### config.mk
export PLATFORM = asap7
export DESIGN_NAME = hex_display_scanner_flat
export DESIGN_NICKNAME = d
export VERILOG_FILES = /design/src/rtl/hex_display_scanner_if.sv /design/src/rtl/hex_display_scanner.sv /design/src/flat_wrapper.sv
export SDC_FILE = /design/constraint.sdc
export NUM_CORES = 1
export LEC_CHECK = 0
export BUFFER_PORTS_ARGS = -buffer_cell BUFx3_ASAP7_75t_R
export CELL_PAD_IN_SITES_DETAIL_PLACEMENT = 1
export CELL_PAD_IN_SITES_GLOBAL_PLACEMENT = 2
export CORE_UTILIZATION = 36
export CORNER = TC
export CTS_CLUSTER_SIZE = 8
export DETAILED_ROUTE_END_ITERATION = 10
export GPL_TIMING_DRIVEN = 0
export PLACE_DENSITY = 0.77
export SLEW_MARGIN = 25
export SYNTH_ARGS = -nofsm -noshare
export SYNTH_HDL_FRONTEND = slang
export SYNTH_SLANG_ARGS = --single-unit
### constraint.sdc
# times in ps, capacitances in fF
create_clock -name clk -period 475 [get_ports clk]
set_clock_uncertainty 15 [all_clocks]
set_input_delay 0 -clock clk [delete_from_list [all_inputs] [get_ports clk]]
set_output_delay 0 -clock clk [all_outputs]
set_load 0.5 [all_outputs]
### src/rtl/hex_display_scanner_if.sv
// Bus between the display-value producer and the hex display scanner.
// The producer loads values; the scanner drives the decoder/anode outputs.
interface hex_display_scanner_if;
   logic [31:0] value_in;
   logic [7:0]  digit_en_in;
   logic        load;
   logic        load_done;
   logic [3:0]  nibble_out;
   logic [7:0]  an_out;
   logic        blank_out;

   modport master (
      output value_in, digit_en_in, load,
      input  load_done, nibble_out, an_out, blank_out
   );

   modport slave (
      input  value_in, digit_en_in, load,
      output load_done, nibble_out, an_out, blank_out
   );
endinterface

### src/rtl/hex_display_scanner.sv
// Time-multiplexed scan controller for an 8-digit common-anode hex display,
// with dead time between digits, leading-zero blanking and tear-free loads.
module hex_display_scanner #(
   parameter int REFRESH_DIV = 100000,
   parameter int DEAD_CYCLES = 16,
   parameter int LZ_SUPPRESS = 1
) (
   input logic                  clk,
   input logic                  rst,
   hex_display_scanner_if.slave bus
);

   localparam int CNT_MAX0 = (REFRESH_DIV > DEAD_CYCLES) ? REFRESH_DIV : DEAD_CYCLES;
   localparam int CNT_MAX  = (CNT_MAX0 > 2) ? CNT_MAX0 : 2;
   localparam int CNT_W    = $clog2(CNT_MAX);
   localparam logic [CNT_W-1:0] SHOW_LAST = CNT_W'(REFRESH_DIV - 1);
   localparam logic [CNT_W-1:0] DEAD_LAST = CNT_W'((DEAD_CYCLES > 0) ? DEAD_CYCLES - 1 : 0);

   typedef enum logic {
      ST_DEAD = 1'b0,
      ST_SHOW = 1'b1
   } state_t;

   state_t           state, state_nxt;
   logic [2:0]       idx, idx_nxt;
   logic [CNT_W-1:0] cnt, cnt_nxt;
   logic             boundary;

   logic [31:0] disp, disp_nxt, pend;
   logic [7:0]  en, en_nxt, pend_en;
   logic        pend_valid;

   // Digit 0 is never zero-suppressed; others hide when they and all digits above are zero.
   function automatic logic digit_visible(input logic [31:0] v, input logic [7:0] e,
                                          input logic [2:0] i);
      logic lz_hidden;
      lz_hidden = (LZ_SUPPRESS != 0) && (i != 3'd0) && ((v >> {i, 2'b00}) == 32'd0);
      return e[i] && !lz_hidden;
   endfunction

   always_ff @(posedge clk) begin
      if (rst) begin
         state <= ST_DEAD;
         idx   <= 3'd7;
         cnt   <= '0;
      end else begin
         state <= state_nxt;
         idx   <= idx_nxt;
         cnt   <= cnt_nxt;
      end
   end

   always_comb begin
      state_nxt = state;
      idx_nxt   = idx;
      cnt_nxt   = cnt + CNT_W'(1);
      case (state)
         ST_SHOW: begin
            if (cnt == SHOW_LAST) begin
               cnt_nxt = '0;
               if (DEAD_CYCLES == 0) begin
                  idx_nxt = idx + 3'd1;
               end else begin
                  state_nxt = ST_DEAD;
               end
            end
         end
         default: begin
            if ((DEAD_CYCLES == 0) || (cnt == DEAD_LAST)) begin
               cnt_nxt   = '0;
               idx_nxt   = idx + 3'd1;
               state_nxt = ST_SHOW;
            end
         end
      endcase
      boundary = (idx == 3'd7) && (idx_nxt == 3'd0);
   end

   // A load on the boundary edge itself bypasses the pending register.
   always_comb begin
      disp_nxt = disp;
      en_nxt   = en;
      if (boundary) begin
         if (bus.load) begin
            disp_nxt = bus.value_in;
            en_nxt   = bus.digit_en_in;
         end else if (pend_valid) begin
            disp_nxt = pend;
            en_nxt   = pend_en;
         end
      end
   end

   always_ff @(posedge clk) begin
      if (rst) begin
         disp          <= '0;
         en            <= '0;
         pend          <= '0;
         pend_en       <= '0;
         pend_valid    <= 1'b0;
         bus.load_done <= 1'b0;
         bus.an_out    <= 8'hFF;
         bus.nibble_out <= 4'h0;
         bus.blank_out <= 1'b1;
      end else begin
         disp          <= disp_nxt;
         en            <= en_nxt;
         bus.load_done <= boundary && (bus.load || pend_valid);
         if (boundary) begin
            pend_valid <= 1'b0;
         end else if (bus.load) begin
            pend       <= bus.value_in;
            pend_en    <= bus.digit_en_in;
            pend_valid <= 1'b1;
         end
         // Outputs take the value of the slot being entered on this edge.
         if (state_nxt == ST_SHOW) begin
            bus.nibble_out <= disp_nxt[{idx_nxt, 2'b00} +: 4];
            if (digit_visible(disp_nxt, en_nxt, idx_nxt)) begin
               bus.an_out    <= ~(8'b1 << idx_nxt);
               bus.blank_out <= 1'b0;
            end else begin
               bus.an_out    <= 8'hFF;
               bus.blank_out <= 1'b1;
            end
         end else begin
            bus.nibble_out <= 4'h0;
            bus.an_out     <= 8'hFF;
            bus.blank_out  <= 1'b1;
         end
      end
   end

endmodule

### src/flat_wrapper.sv
// flat-port wrapper written by rule: the top's interface ports become plain ports
module hex_display_scanner_flat 
#(
   parameter int REFRESH_DIV = 100000,
   parameter int DEAD_CYCLES = 16,
   parameter int LZ_SUPPRESS = 1
)
  (clk, rst, bus_value_in, bus_digit_en_in, bus_load, bus_load_done, bus_nibble_out, bus_an_out, bus_blank_out);
  hex_display_scanner_if bus_i ();
  input logic clk;
  input logic rst;
  input wire logic [$bits(bus_i.value_in)-1:0] bus_value_in;
  input wire logic [$bits(bus_i.digit_en_in)-1:0] bus_digit_en_in;
  input wire logic [$bits(bus_i.load)-1:0] bus_load;
  output wire logic [$bits(bus_i.load_done)-1:0] bus_load_done;
  output wire logic [$bits(bus_i.nibble_out)-1:0] bus_nibble_out;
  output wire logic [$bits(bus_i.an_out)-1:0] bus_an_out;
  output wire logic [$bits(bus_i.blank_out)-1:0] bus_blank_out;
  assign bus_i.value_in = bus_value_in;
  assign bus_i.digit_en_in = bus_digit_en_in;
  assign bus_i.load = bus_load;
  assign bus_load_done = bus_i.load_done;
  assign bus_nibble_out = bus_i.nibble_out;
  assign bus_an_out = bus_i.an_out;
  assign bus_blank_out = bus_i.blank_out;
  hex_display_scanner #(.REFRESH_DIV(REFRESH_DIV), .DEAD_CYCLES(DEAD_CYCLES), .LZ_SUPPRESS(LZ_SUPPRESS)) u_core (.clk(clk), .rst(rst), .bus(bus_i));
endmodule
==> metrics.cfg, run 1 <==
[pwr]
power_switching_uw = 191
ir_drop_mv = 2.25
swShare = 0.248
pwr-share-comb = 0.122
power_density_nw_per_um2 = 6150
p_leak_nw = 132
seqPwrFrac = 0.393
clockPowerShare = 0.485
power.internal_uw = 579

[worst_setup_path]
crit_buf_inv = 2
rrSetupSlack_ps = -29
cp.required_ps = 537
critPathSlowestCell = OR4x2
crit_path_frequent_cell = OR4x1
critPathMaxFanout = 8
slowest_delay_ps = 57
cp-end-kind = flop
cp_cell_sequence = OR4x1, OR4x2, OR3x1, BUFx6f, BUFx12f, OA22x2, OA33x2, OA21x2, AO221x1, AND2x2, OA211x2, OR4x1
cp_top_family = simple AND/OR/NAND/NOR gates
reg2regPathDepth = 12
critPathLaunchType = flop
crit_type = flop to flop
cp.arrival_ps = 566
worst-path-stages = 12

[status]
violations = negative setup slack
status = finished, violations left

[layout]
layout_commonest_cell = BUFx2
drive_above_1_share = 0.563
areaGrowthSynthToFinish_pct = 35.3
fin_cells = 1161
layout.nets = 1073
final_cell_mix = 235 x BUFx2, 116 x DFFHQNx1, 95 x BUFx3
antenna_cells = 0

[sta]
slew_headroom = 0.729
layout_setup_ws_ps = -29.3
tightest_slew_ps = 86.7
min_period_ps = 504
fmax_mhz = 1980
slew_violations = 0
rsz0062_at_grt = true
finalSetupViolCount = 9
final.period_utilization = 1.06
hold_viol_final = 0
fin_hold_ws_ps = 1.03

[drt]
wl_m2_mm = 1.09
dr.pass1.iters = 4
wl_m3_mm = 1.52
drt_iter0_drc = 197
via_per_inst = 7.19
routed.top_layer = M5
drt-total-wl_mm = 2.87
drc = 0
wire_per_inst_um = 2.47
vias = 8344
m4_length_um = 196
final_antenna_net_count = 0

[clock_tree]
ctsLongestPathBuffers = 2
clk_pin_slew_ps = 17
cts_root_buffer = BUFx4
cts_tree = done
htreeDepth = 4
clk_latency_ps = 87
cts_buffers = 17
clock_sinks = 116

[floorplanning]
initial_core_util = 0.364
dieWidth_um = 18.0
io_pins = 57
core_um2 = 255
die_y_um = 18.0
num_rows = 59
dieArea_um2 = 326

[grt]
grt_max_degree = 17
grt_overflow_total = 0
grt_pass1_wl_mm = 4.32
grt.total_usage = 0.106
first_global_vias = 8096

[yosys]
syn_inst = 727
synth_seq_cells = 116
synth.cell_area_um2 = 92.7
syn_avg_cell_area_um2 = 0.128
synth_top_area_frac = 0.365
ys_types = 34
ys_seq_area_frac = 0.365
synth_nets = 770
yosysWarnings = 1
synthTopCellsByArea = DFFHQNx1 36%, OA211x2 8.2%, NAND2x1 7.6%, OA21x2 5.2%, OA22x2 4.1%
netlist.top_cell.by_area = DFFHQNx1

[placed_design]
gp_congestion = 0.590
portBuffers = 55
hpwlAfterDp_mm = 1.95
dp_cells = 900

[hold_path]
min_path_type = input pin to flop
holdPathStages = 6

[job]
max-cap-violations = 0

worst reg2reg max path: stages (launching register included):
cell	delay, ps
DFFHQNx1	55
OR4x1	46
OR4x2	57
OR3x1	38
BUFx6f	25
BUFx12f	21
OA22x2	29
OA33x2	41
OA21x2	19
AO221x1	35
AND2x2	26
OA211x2	45
OR4x1	42
cells in the mapped netlist:
master    count
OAI22x1       5
AO221x1       7
OR4x1        15
AO33x2        1
AND4x1       10
OA31x2        1
OA33x2        1
XOR2x2        5
NOR3x1        5
NAND2x1      81
AND5x1        6
AO211x2       3
BUFx2        50
AND2x2       35
OR2x2        13
XNOR2x2       3
AOI21x1       6
AO22x1        1
BUFx3         1
OR3x1        43
OA22x2       26
AO32x1        3
DFFHQNx1    116
AO21x1       43
NOR2x1       39
NAND3x1       1
OAI21x1       4
INVx1        49
BUFx6f        4
AO31x2        4
OR4x2         1
AND3x1       33
OA211x2      65
OA21x2       47
kinds of logic (layout without fill, tap and decap cells):
logic type / after synthesis / after routing / synth area share
flip-flops: 116 / 116 / 0.365
buffers and inverters: 104 / 419 / 0.0697
AND/OR/NAND/NOR: 282 / 283 / 0.277
AO/OA/AOI/OAI: 217 / 217 / 0.275
XOR/XNOR: 8 / 8 / 0.0138
per-stage QoR:
| step | worst slack (ps) | util | power (mW) | instance area [um^2] | TNS [ps] |
|---|---|---|---|---|---|
| 6_report | -29.3 | 0.493 | 0.771 | 125 | -226 |
| 4_1_cts | -38.0 | 0.485 | 0.771 | 124 | -323 |
| 3_5_place_dp | -80.5 | 0.397 | 0.376 | 101 | -710 |
| 2_1_floorplan | -30.2 | - | 0.357 | 92.9 | -230 |
| 5_1_grt | -38.8 | 0.493 | 0.785 | 125 | -313 |
| 3_3_place_gp | -78.5 | 0.397 | 0.375 | 101 | -687 |
timing repair:
| action | 4_1_cts | 5_1_grt |
|---|---|---|
| setup buffers | 22 | 15 |
| hold endpoints to repair | 88 | 3 |
| pin swaps | 24 | 19 |
| hold buffers | 189 | 3 |
| setup endpoints to repair | 10 | 10 |
| gates cloned | 2 | 0 |
| gates resized for setup | 11 | 12 |
flip-flops by register name (all words and copies together) (netlist names):
register	count
u_core.en	8
u_core.cnt	17
u_core.state	1
u_core.bus.blank_out	1
u_core.bus.nibble_out	4
u_core.idx	3
u_core.disp	32
u_core.pend_valid	1
u_core.pend_en	8
u_core.bus.load_done	1
u_core.pend	32
u_core.bus.an_out	8
final cells by class:
cell class	count	area, um^2
fillers	1797	129
well taps	118	3.44
clock buffers	22	4.91
clock inverters	10	1.17
multi-input cells	508	53.0
repair buffers	285	22.3
flip-flops and latches	116	33.8
plain buffers	53	4.65
inverters	49	2.14
metal layers:
metal / track usage / up-vias
M1: - / 3194
M2: 0.229 / 4661
M3: 0.236 / 423
M4: 0.0230 / 66
M5: 0.0249 / 0
M6: 0 / 0
M7: 0 / -
power groups by stage:
stage | combinational [mW] | clock (mW) | sequential [mW]
global route | 0.0982 | 0.384 | 0.303
floorplan | 0.0451 | 0 | 0.311
global placement | 0.0627 | 0 | 0.312
finish | 0.0943 | 0.374 | 0.303
CTS | 0.0926 | 0.375 | 0.303
detailed placement | 0.0635 | 0 | 0.312
final timing paths:
path,startpoint,endpoint
max reg2reg,u_core.cnt[3],u_core.bus.an_out[1]
max,u_core.cnt[3],u_core.bus.an_out[1]
min reg2reg,u_core.en[1],u_core.en[1]
min,bus_value_in[31],u_core.pend[31]
Note: power is estimated with default switching activity, not from simulation.
==> run 2: changes to the inputs <==
--- a/config.mk
+++ b/config.mk
@@ -5,6 +5,7 @@
 export SDC_FILE = /design/constraint.sdc
 export NUM_CORES = 1
 export LEC_CHECK = 0
+export ABC_AREA = 1
 export BUFFER_PORTS_ARGS = -buffer_cell BUFx3_ASAP7_75t_R
 export CELL_PAD_IN_SITES_DETAIL_PLACEMENT = 1
 export CELL_PAD_IN_SITES_GLOBAL_PLACEMENT = 2
@@ -13,7 +14,7 @@
 export CTS_CLUSTER_SIZE = 8
 export DETAILED_ROUTE_END_ITERATION = 10
 export GPL_TIMING_DRIVEN = 0
-export PLACE_DENSITY = 0.77
+export PLACE_DENSITY = 0.78
 export SLEW_MARGIN = 25
 export SYNTH_ARGS = -nofsm -noshare
 export SYNTH_HDL_FRONTEND = slang
==> metrics.cfg, run 2 <==
[yosys]
synth_top_area_frac = 0.322
synth_commonest_cells = 153 x NAND2x1, 116 x DFFHQNx1, 109 x INVx1, 86 x NOR2x1, 56 x AOI21x1
synth_nets = 923
post-synth-top-count-cell = NAND2x1
synthTopCellsByArea = DFFHQNx1 32%, NAND2x1 13%, NOR2x1 7.2%, AOI21x1 6.2%, OAI21x1 5.3%
ys_seq_area_frac = 0.322
yosysWarnings = 1
synth_ff_type = DFFHQNx1
synth.cell_area_um2 = 105
ys_types = 33
synthArstFlopShare = 0
netlist.top_cell.by_area = DFFHQNx1
synth_seq_cells = 116
syn_avg_cell_area_um2 = 0.120
syn_inst = 880

[floorplanning]
dieArea_um2 = 365
io_pins = 57
dieWidth_um = 19.1
core_um2 = 290
num_rows = 63
die_y_um = 19.1
initial_core_util = 0.362

[drt]
final_antenna_net_count = 0
wl_m3_mm = 1.59
dr.pass1.iters = 4
m4_length_um = 166
wl_m2_mm = 1.27
vias = 8874
via_per_inst = 6.64
drc = 0
wire_per_inst_um = 2.31
drt-total-wl_mm = 3.09
drt_iter0_drc = 155

[job]
max-cap-violations = 0

[sta]
final.period_utilization = 0.992
hold_viol_final = 0
slew_violations = 0
rsz0062_at_grt = true
slew_headroom = 0.711
tightest_slew_ps = 92.5
min_period_ps = 471
finalSetupViolCount = 0
fin_setup_tns_ps = 0
fmax_mhz = 2120

[layout]
layout.nets = 1240
fin_area_um2 = 139
fillers = 2053
drive_above_1_share = 0.423
multi_input_area_um2 = 63.0
final_cell_mix = 246 x BUFx2, 149 x NAND2x1, 116 x DFFHQNx1
areaGrowthSynthToFinish_pct = 32.1
ff_latch_area_um2 = 33.8
antenna_cells = 0
top_regs = u_core.disp x32, u_core.pend x32, u_core.cnt x17
layout_commonest_cell = BUFx2

[worst_setup_path]
critPathMaxFanout = 10
reg2reg_from = u_core.cnt[0]
cp.arrival_ps = 525
cp-end-kind = flop
cp.required_ps = 529
crit_type = flop to flop
crit_start = u_core.cnt[0]
critPathLaunchType = flop

[placed_design]
postPlaceCellArea_um2 = 114
hpwlAfterDp_mm = 2.05
portBuffers = 56
gp_congestion = 0.578

[grt]
first_global_vias = 8549
grt_pass1_wl_mm = 4.68
grt_max_degree = 17
grt.total_usage = 0.105
grt_overflow_total = 0

[clock_tree]
cts_tree = done
clk_latency_ps = 85
cts_root_buffer = BUFx4
clk_pin_slew_ps = 16
cts_buffers = 17
ctsLongestPathBuffers = 2
htreeDepth = 4
clock_sinks = 116

[status]
status = complete, no violations

[hold_path]
min_from = bus_value_in[10]
min_path_type = input pin to flop

[pwr]
power_density_nw_per_um2 = 5380
ir_drop_mv = 2.43
finalPower_uw = 747
p_leak_nw = 139

-- run 2: cell types whose count changed in the layout (fill, tap and decap cells not counted), moves of 21 or more --
| cell | change |
|---|---|
| NOR2x1 | +46 |
| OR3x1 | -29 |
| OAI21x1 | +44 |
| OA21x2 | -40 |
| OA211x2 | -21 |
| AOI21x1 | +50 |
| INVx1 | +58 |
| OA22x2 | -25 |
| NAND2x1 | +70 |
-- run 2: per-layer routing --
metal	vias to the layer above	track usage	part of all wire
M1	3509	-	-
M2	4969	0.237	0.41
M5	2	0.0240	0.019
M6	0	0	0
M4	48	0.0172	0.054
M3	346	0.227	0.51
M7	-	0	0
-- run 2: cell families after synthesis --
group	synth area share
simple gates	0.344
xor+xnor	0.00305
buf+inv	0.0874
flops	0.322
compound gates	0.244
-- run 2: final timing paths --
check / endpoint / slack [ps] / cells after the start
max: u_core.bus.an_out[0] / 4 / 15
max reg2reg: u_core.bus.an_out[0] / 4 / 15
min reg2reg: u_core.en[7] / 50 / 3
min: u_core.pend[10] / 5 / 6
-- run 2: what timing repair did --
item | in CTS | in global routing
hold buffers | 205 | 0
setup buffers | 17 | 20
resized for setup | 18 | 17
endpoints found under the setup margin | 9 | 9
hold endpoints to repair | 93 | 0
pin swaps | 5 | 10
-- run 2: through the flow --
| stage | cells | util | worst slack, ps | hold slack [ps] |
|---|---|---|---|---|
| after global placement | 1062 | 0.392 | -52.4 | 6.72 |
| after floorplan | 880 | - | 13.3 | -17.6 |
| after global routing | 1336 | 0.479 | -10.2 | 1.43 |
| after CTS | 1316 | 0.470 | 0.773 | 0.0581 |
| after detailed placement | 1062 | 0.392 | -53.2 | 6.66 |
| final | 1336 | 0.479 | 4.03 | 4.96 |
-- run 2: power breakdown --
| part | total (mW) | switching (mW) | leakage [nW] | internal (mW) |
|---|---|---|---|---|
| Combinational | 0.0952 | 0.0428 | 106 | 0.0523 |
| Sequential | 0.304 | 0.00581 | 25.7 | 0.298 |
| Clock | 0.348 | 0.131 | 7.73 | 0.217 |
-- run 2: layout make-up --
| type | count | area share |
|---|---|---|
| Inverter | 114 | 0.0369 |
| Sequential cell | 116 | 0.243 |
| Buffer | 52 | 0.0328 |
| Clock buffer | 27 | 0.0362 |
| Multi-Input combinational cell | 598 | 0.453 |
| Tap cell | 126 | 0.0264 |
| Clock inverter | 5 | 0.00262 |
| Timing Repair Buffer | 298 | 0.168 |
-- run 2: worst max-delay path: stages, from the launching register on --
cell      delay, ps
DFFHQNx1         61
NOR2x2           19
AND2x2           28
NAND3x1          21
NOR3x1           35
BUFx3            30
XOR2x2           59
INVx3            39
AOI21x1          26
NOR2x1           20
NOR3x1           17
NAND2x1          12
NOR2x1           13
AOI21x1          13
BUFx6f           24
NAND2x1          13
==> run 3: changes to the inputs <==
--- a/config.mk
+++ b/config.mk
@@ -13,8 +13,9 @@
 export CORNER = TC
 export CTS_CLUSTER_SIZE = 8
 export DETAILED_ROUTE_END_ITERATION = 10
-export GPL_TIMING_DRIVEN = 0
+export MAX_ROUTING_LAYER = M5
 export PLACE_DENSITY = 0.78
+export SKIP_LAST_GASP = 1
 export SLEW_MARGIN = 25
 export SYNTH_ARGS = -nofsm -noshare
 export SYNTH_HDL_FRONTEND = slang
==> metrics.cfg, run 3 (same netlist as run 2, synthesis figures left out) <==
[sta]
fmax_mhz = 2200
final.period_utilization = 0.959
tightest_slew_ps = 169
slew_headroom = 0.470
finalSetupViolCount = 0
hold_viol_final = 0
slew_violations = 0
min_period_ps = 456
fin_setup_tns_ps = 0
rsz0062_at_grt = false

[clock_tree]
clk_pin_slew_ps = 14
cts_root_buffer = BUFx4
htreeDepth = 4
clk_latency_ps = 89
clock_sinks = 116
cts_buffers = 17
ctsLongestPathBuffers = 2
cts_tree = done

[job]
max-cap-violations = 0

[pwr]
p_leak_nw = 138
finalPower_uw = 791
power_density_nw_per_um2 = 5760
ir_drop_mv = 3.44

[drt]
vias = 8448
drt_iter0_drc = 109
wire_per_inst_um = 2.05
drc = 0
via_per_inst = 6.46
drt-total-wl_mm = 2.68
dr.pass1.iters = 4
final_antenna_net_count = 0

[floorplanning]
num_rows = 63
core_um2 = 290
dieArea_um2 = 365
io_pins = 57
die_y_um = 19.1
initial_core_util = 0.362
dieWidth_um = 19.1

[worst_setup_path]
cp.arrival_ps = 517
cp.required_ps = 537
crit_type = flop to flop
critPathMaxFanout = 23
cp-end-kind = flop
critPathLaunchType = flop

[layout]
top_regs = u_core.disp x32, u_core.pend x32, u_core.cnt x17
final_cell_mix = 207 x BUFx2, 150 x NAND2x1, 116 x DFFHQNx1
areaGrowthSynthToFinish_pct = 30.6
antenna_cells = 0
drive_above_1_share = 0.404
layout.nets = 1211
fillers = 1977
layout_commonest_cell = BUFx2

[placed_design]
gp_congestion = 0.607
portBuffers = 56
hpwlAfterDp_mm = 1.73

[status]
status = complete, no violations

[grt]
grt.total_usage = 0.121
grt_pass1_wl_mm = 4.26
first_global_vias = 8291
grt_max_degree = 81
grt_overflow_total = 0

[hold_path]
min_path_type = input pin to flop

run 3: cell type report:
cell class              instances  area [um^2]  share of cell area
inverters                     114         5.09              0.0370
repair buffers                321         26.1               0.190
multi-input cells             598         62.4               0.454
clock inverters                 7        0.554             0.00403
flip-flops and latches        116         33.8               0.246
clock buffers                  25         5.72              0.0416
well taps                     126         3.67              0.0267
run 3: final timing paths:
check                                      start  slack (ps)                    to  cells after the start
worst max-delay path               u_core.cnt[2]          19  u_core.bus.an_out[5]                     18
worst min-delay path            bus_value_in[10]           6       u_core.pend[10]                      6
worst max register to register     u_core.cnt[2]          19  u_core.bus.an_out[5]                     18
worst min register to register      u_core.en[7]          50          u_core.en[7]                      3
run 3: repair_timing:
item / 4_1_cts / 5_1_grt
setup buffers: 1 / 4
hold buffers: 206 / 0
gates resized for setup: 1 / 13
setup endpoints to repair: 9 / 9
pin swaps: 0 / 3
endpoints found under the hold margin: 80 / 0
run 3: per-stage QoR:
stage	hold slack [ps]	std cells	util	setup WS [ps]	cell area [um^2]
floorplan	-17.6	880	-	13.3	105
global placement	20.1	1064	0.396	6.40	115
detailed placement	20.3	1064	0.396	1.26	115
CTS	0.310	1303	0.470	0.744	136
global route	1.92	1307	0.473	0.251	137
finish	5.72	1307	0.473	19.4	137
run 3: power by group:
group	internal, mW	switching [mW]
clock network	0.261	0.135
registers	0.298	0.00616
logic	0.0512	0.0394
total	0.610	0.181
run 3: layer usage:
metal  routed length [um]  global-route usage  up-vias  part of all wire
M6                      0                   -        0                 0
M2                   1140               0.212     4682              0.43
M5                     51              0.0202        0             0.019
M3                   1360               0.197      271              0.50
M1                      -                   -     3455                 -
M4                    132              0.0195       40             0.049
M7                      0                   -        -                 0
run 3: worst max-delay path, cell delays in order, from the launching register on:
cell and delay (ps):
DFFHQNx1 62, NOR2x1 23, AND2x2 28, NAND3x1 21, NOR3x1 31, NAND2x1 21
BUFx10 34, NAND2x1 26, AOI21x1 22, INVx1 14, AOI21x1 14, OAI21x1 13
NAND2x1 19, NOR2x1 15, NAND2x1 14, NOR2x1 15, AOI21x1 15, BUFx6f 24
NAND2x1 10
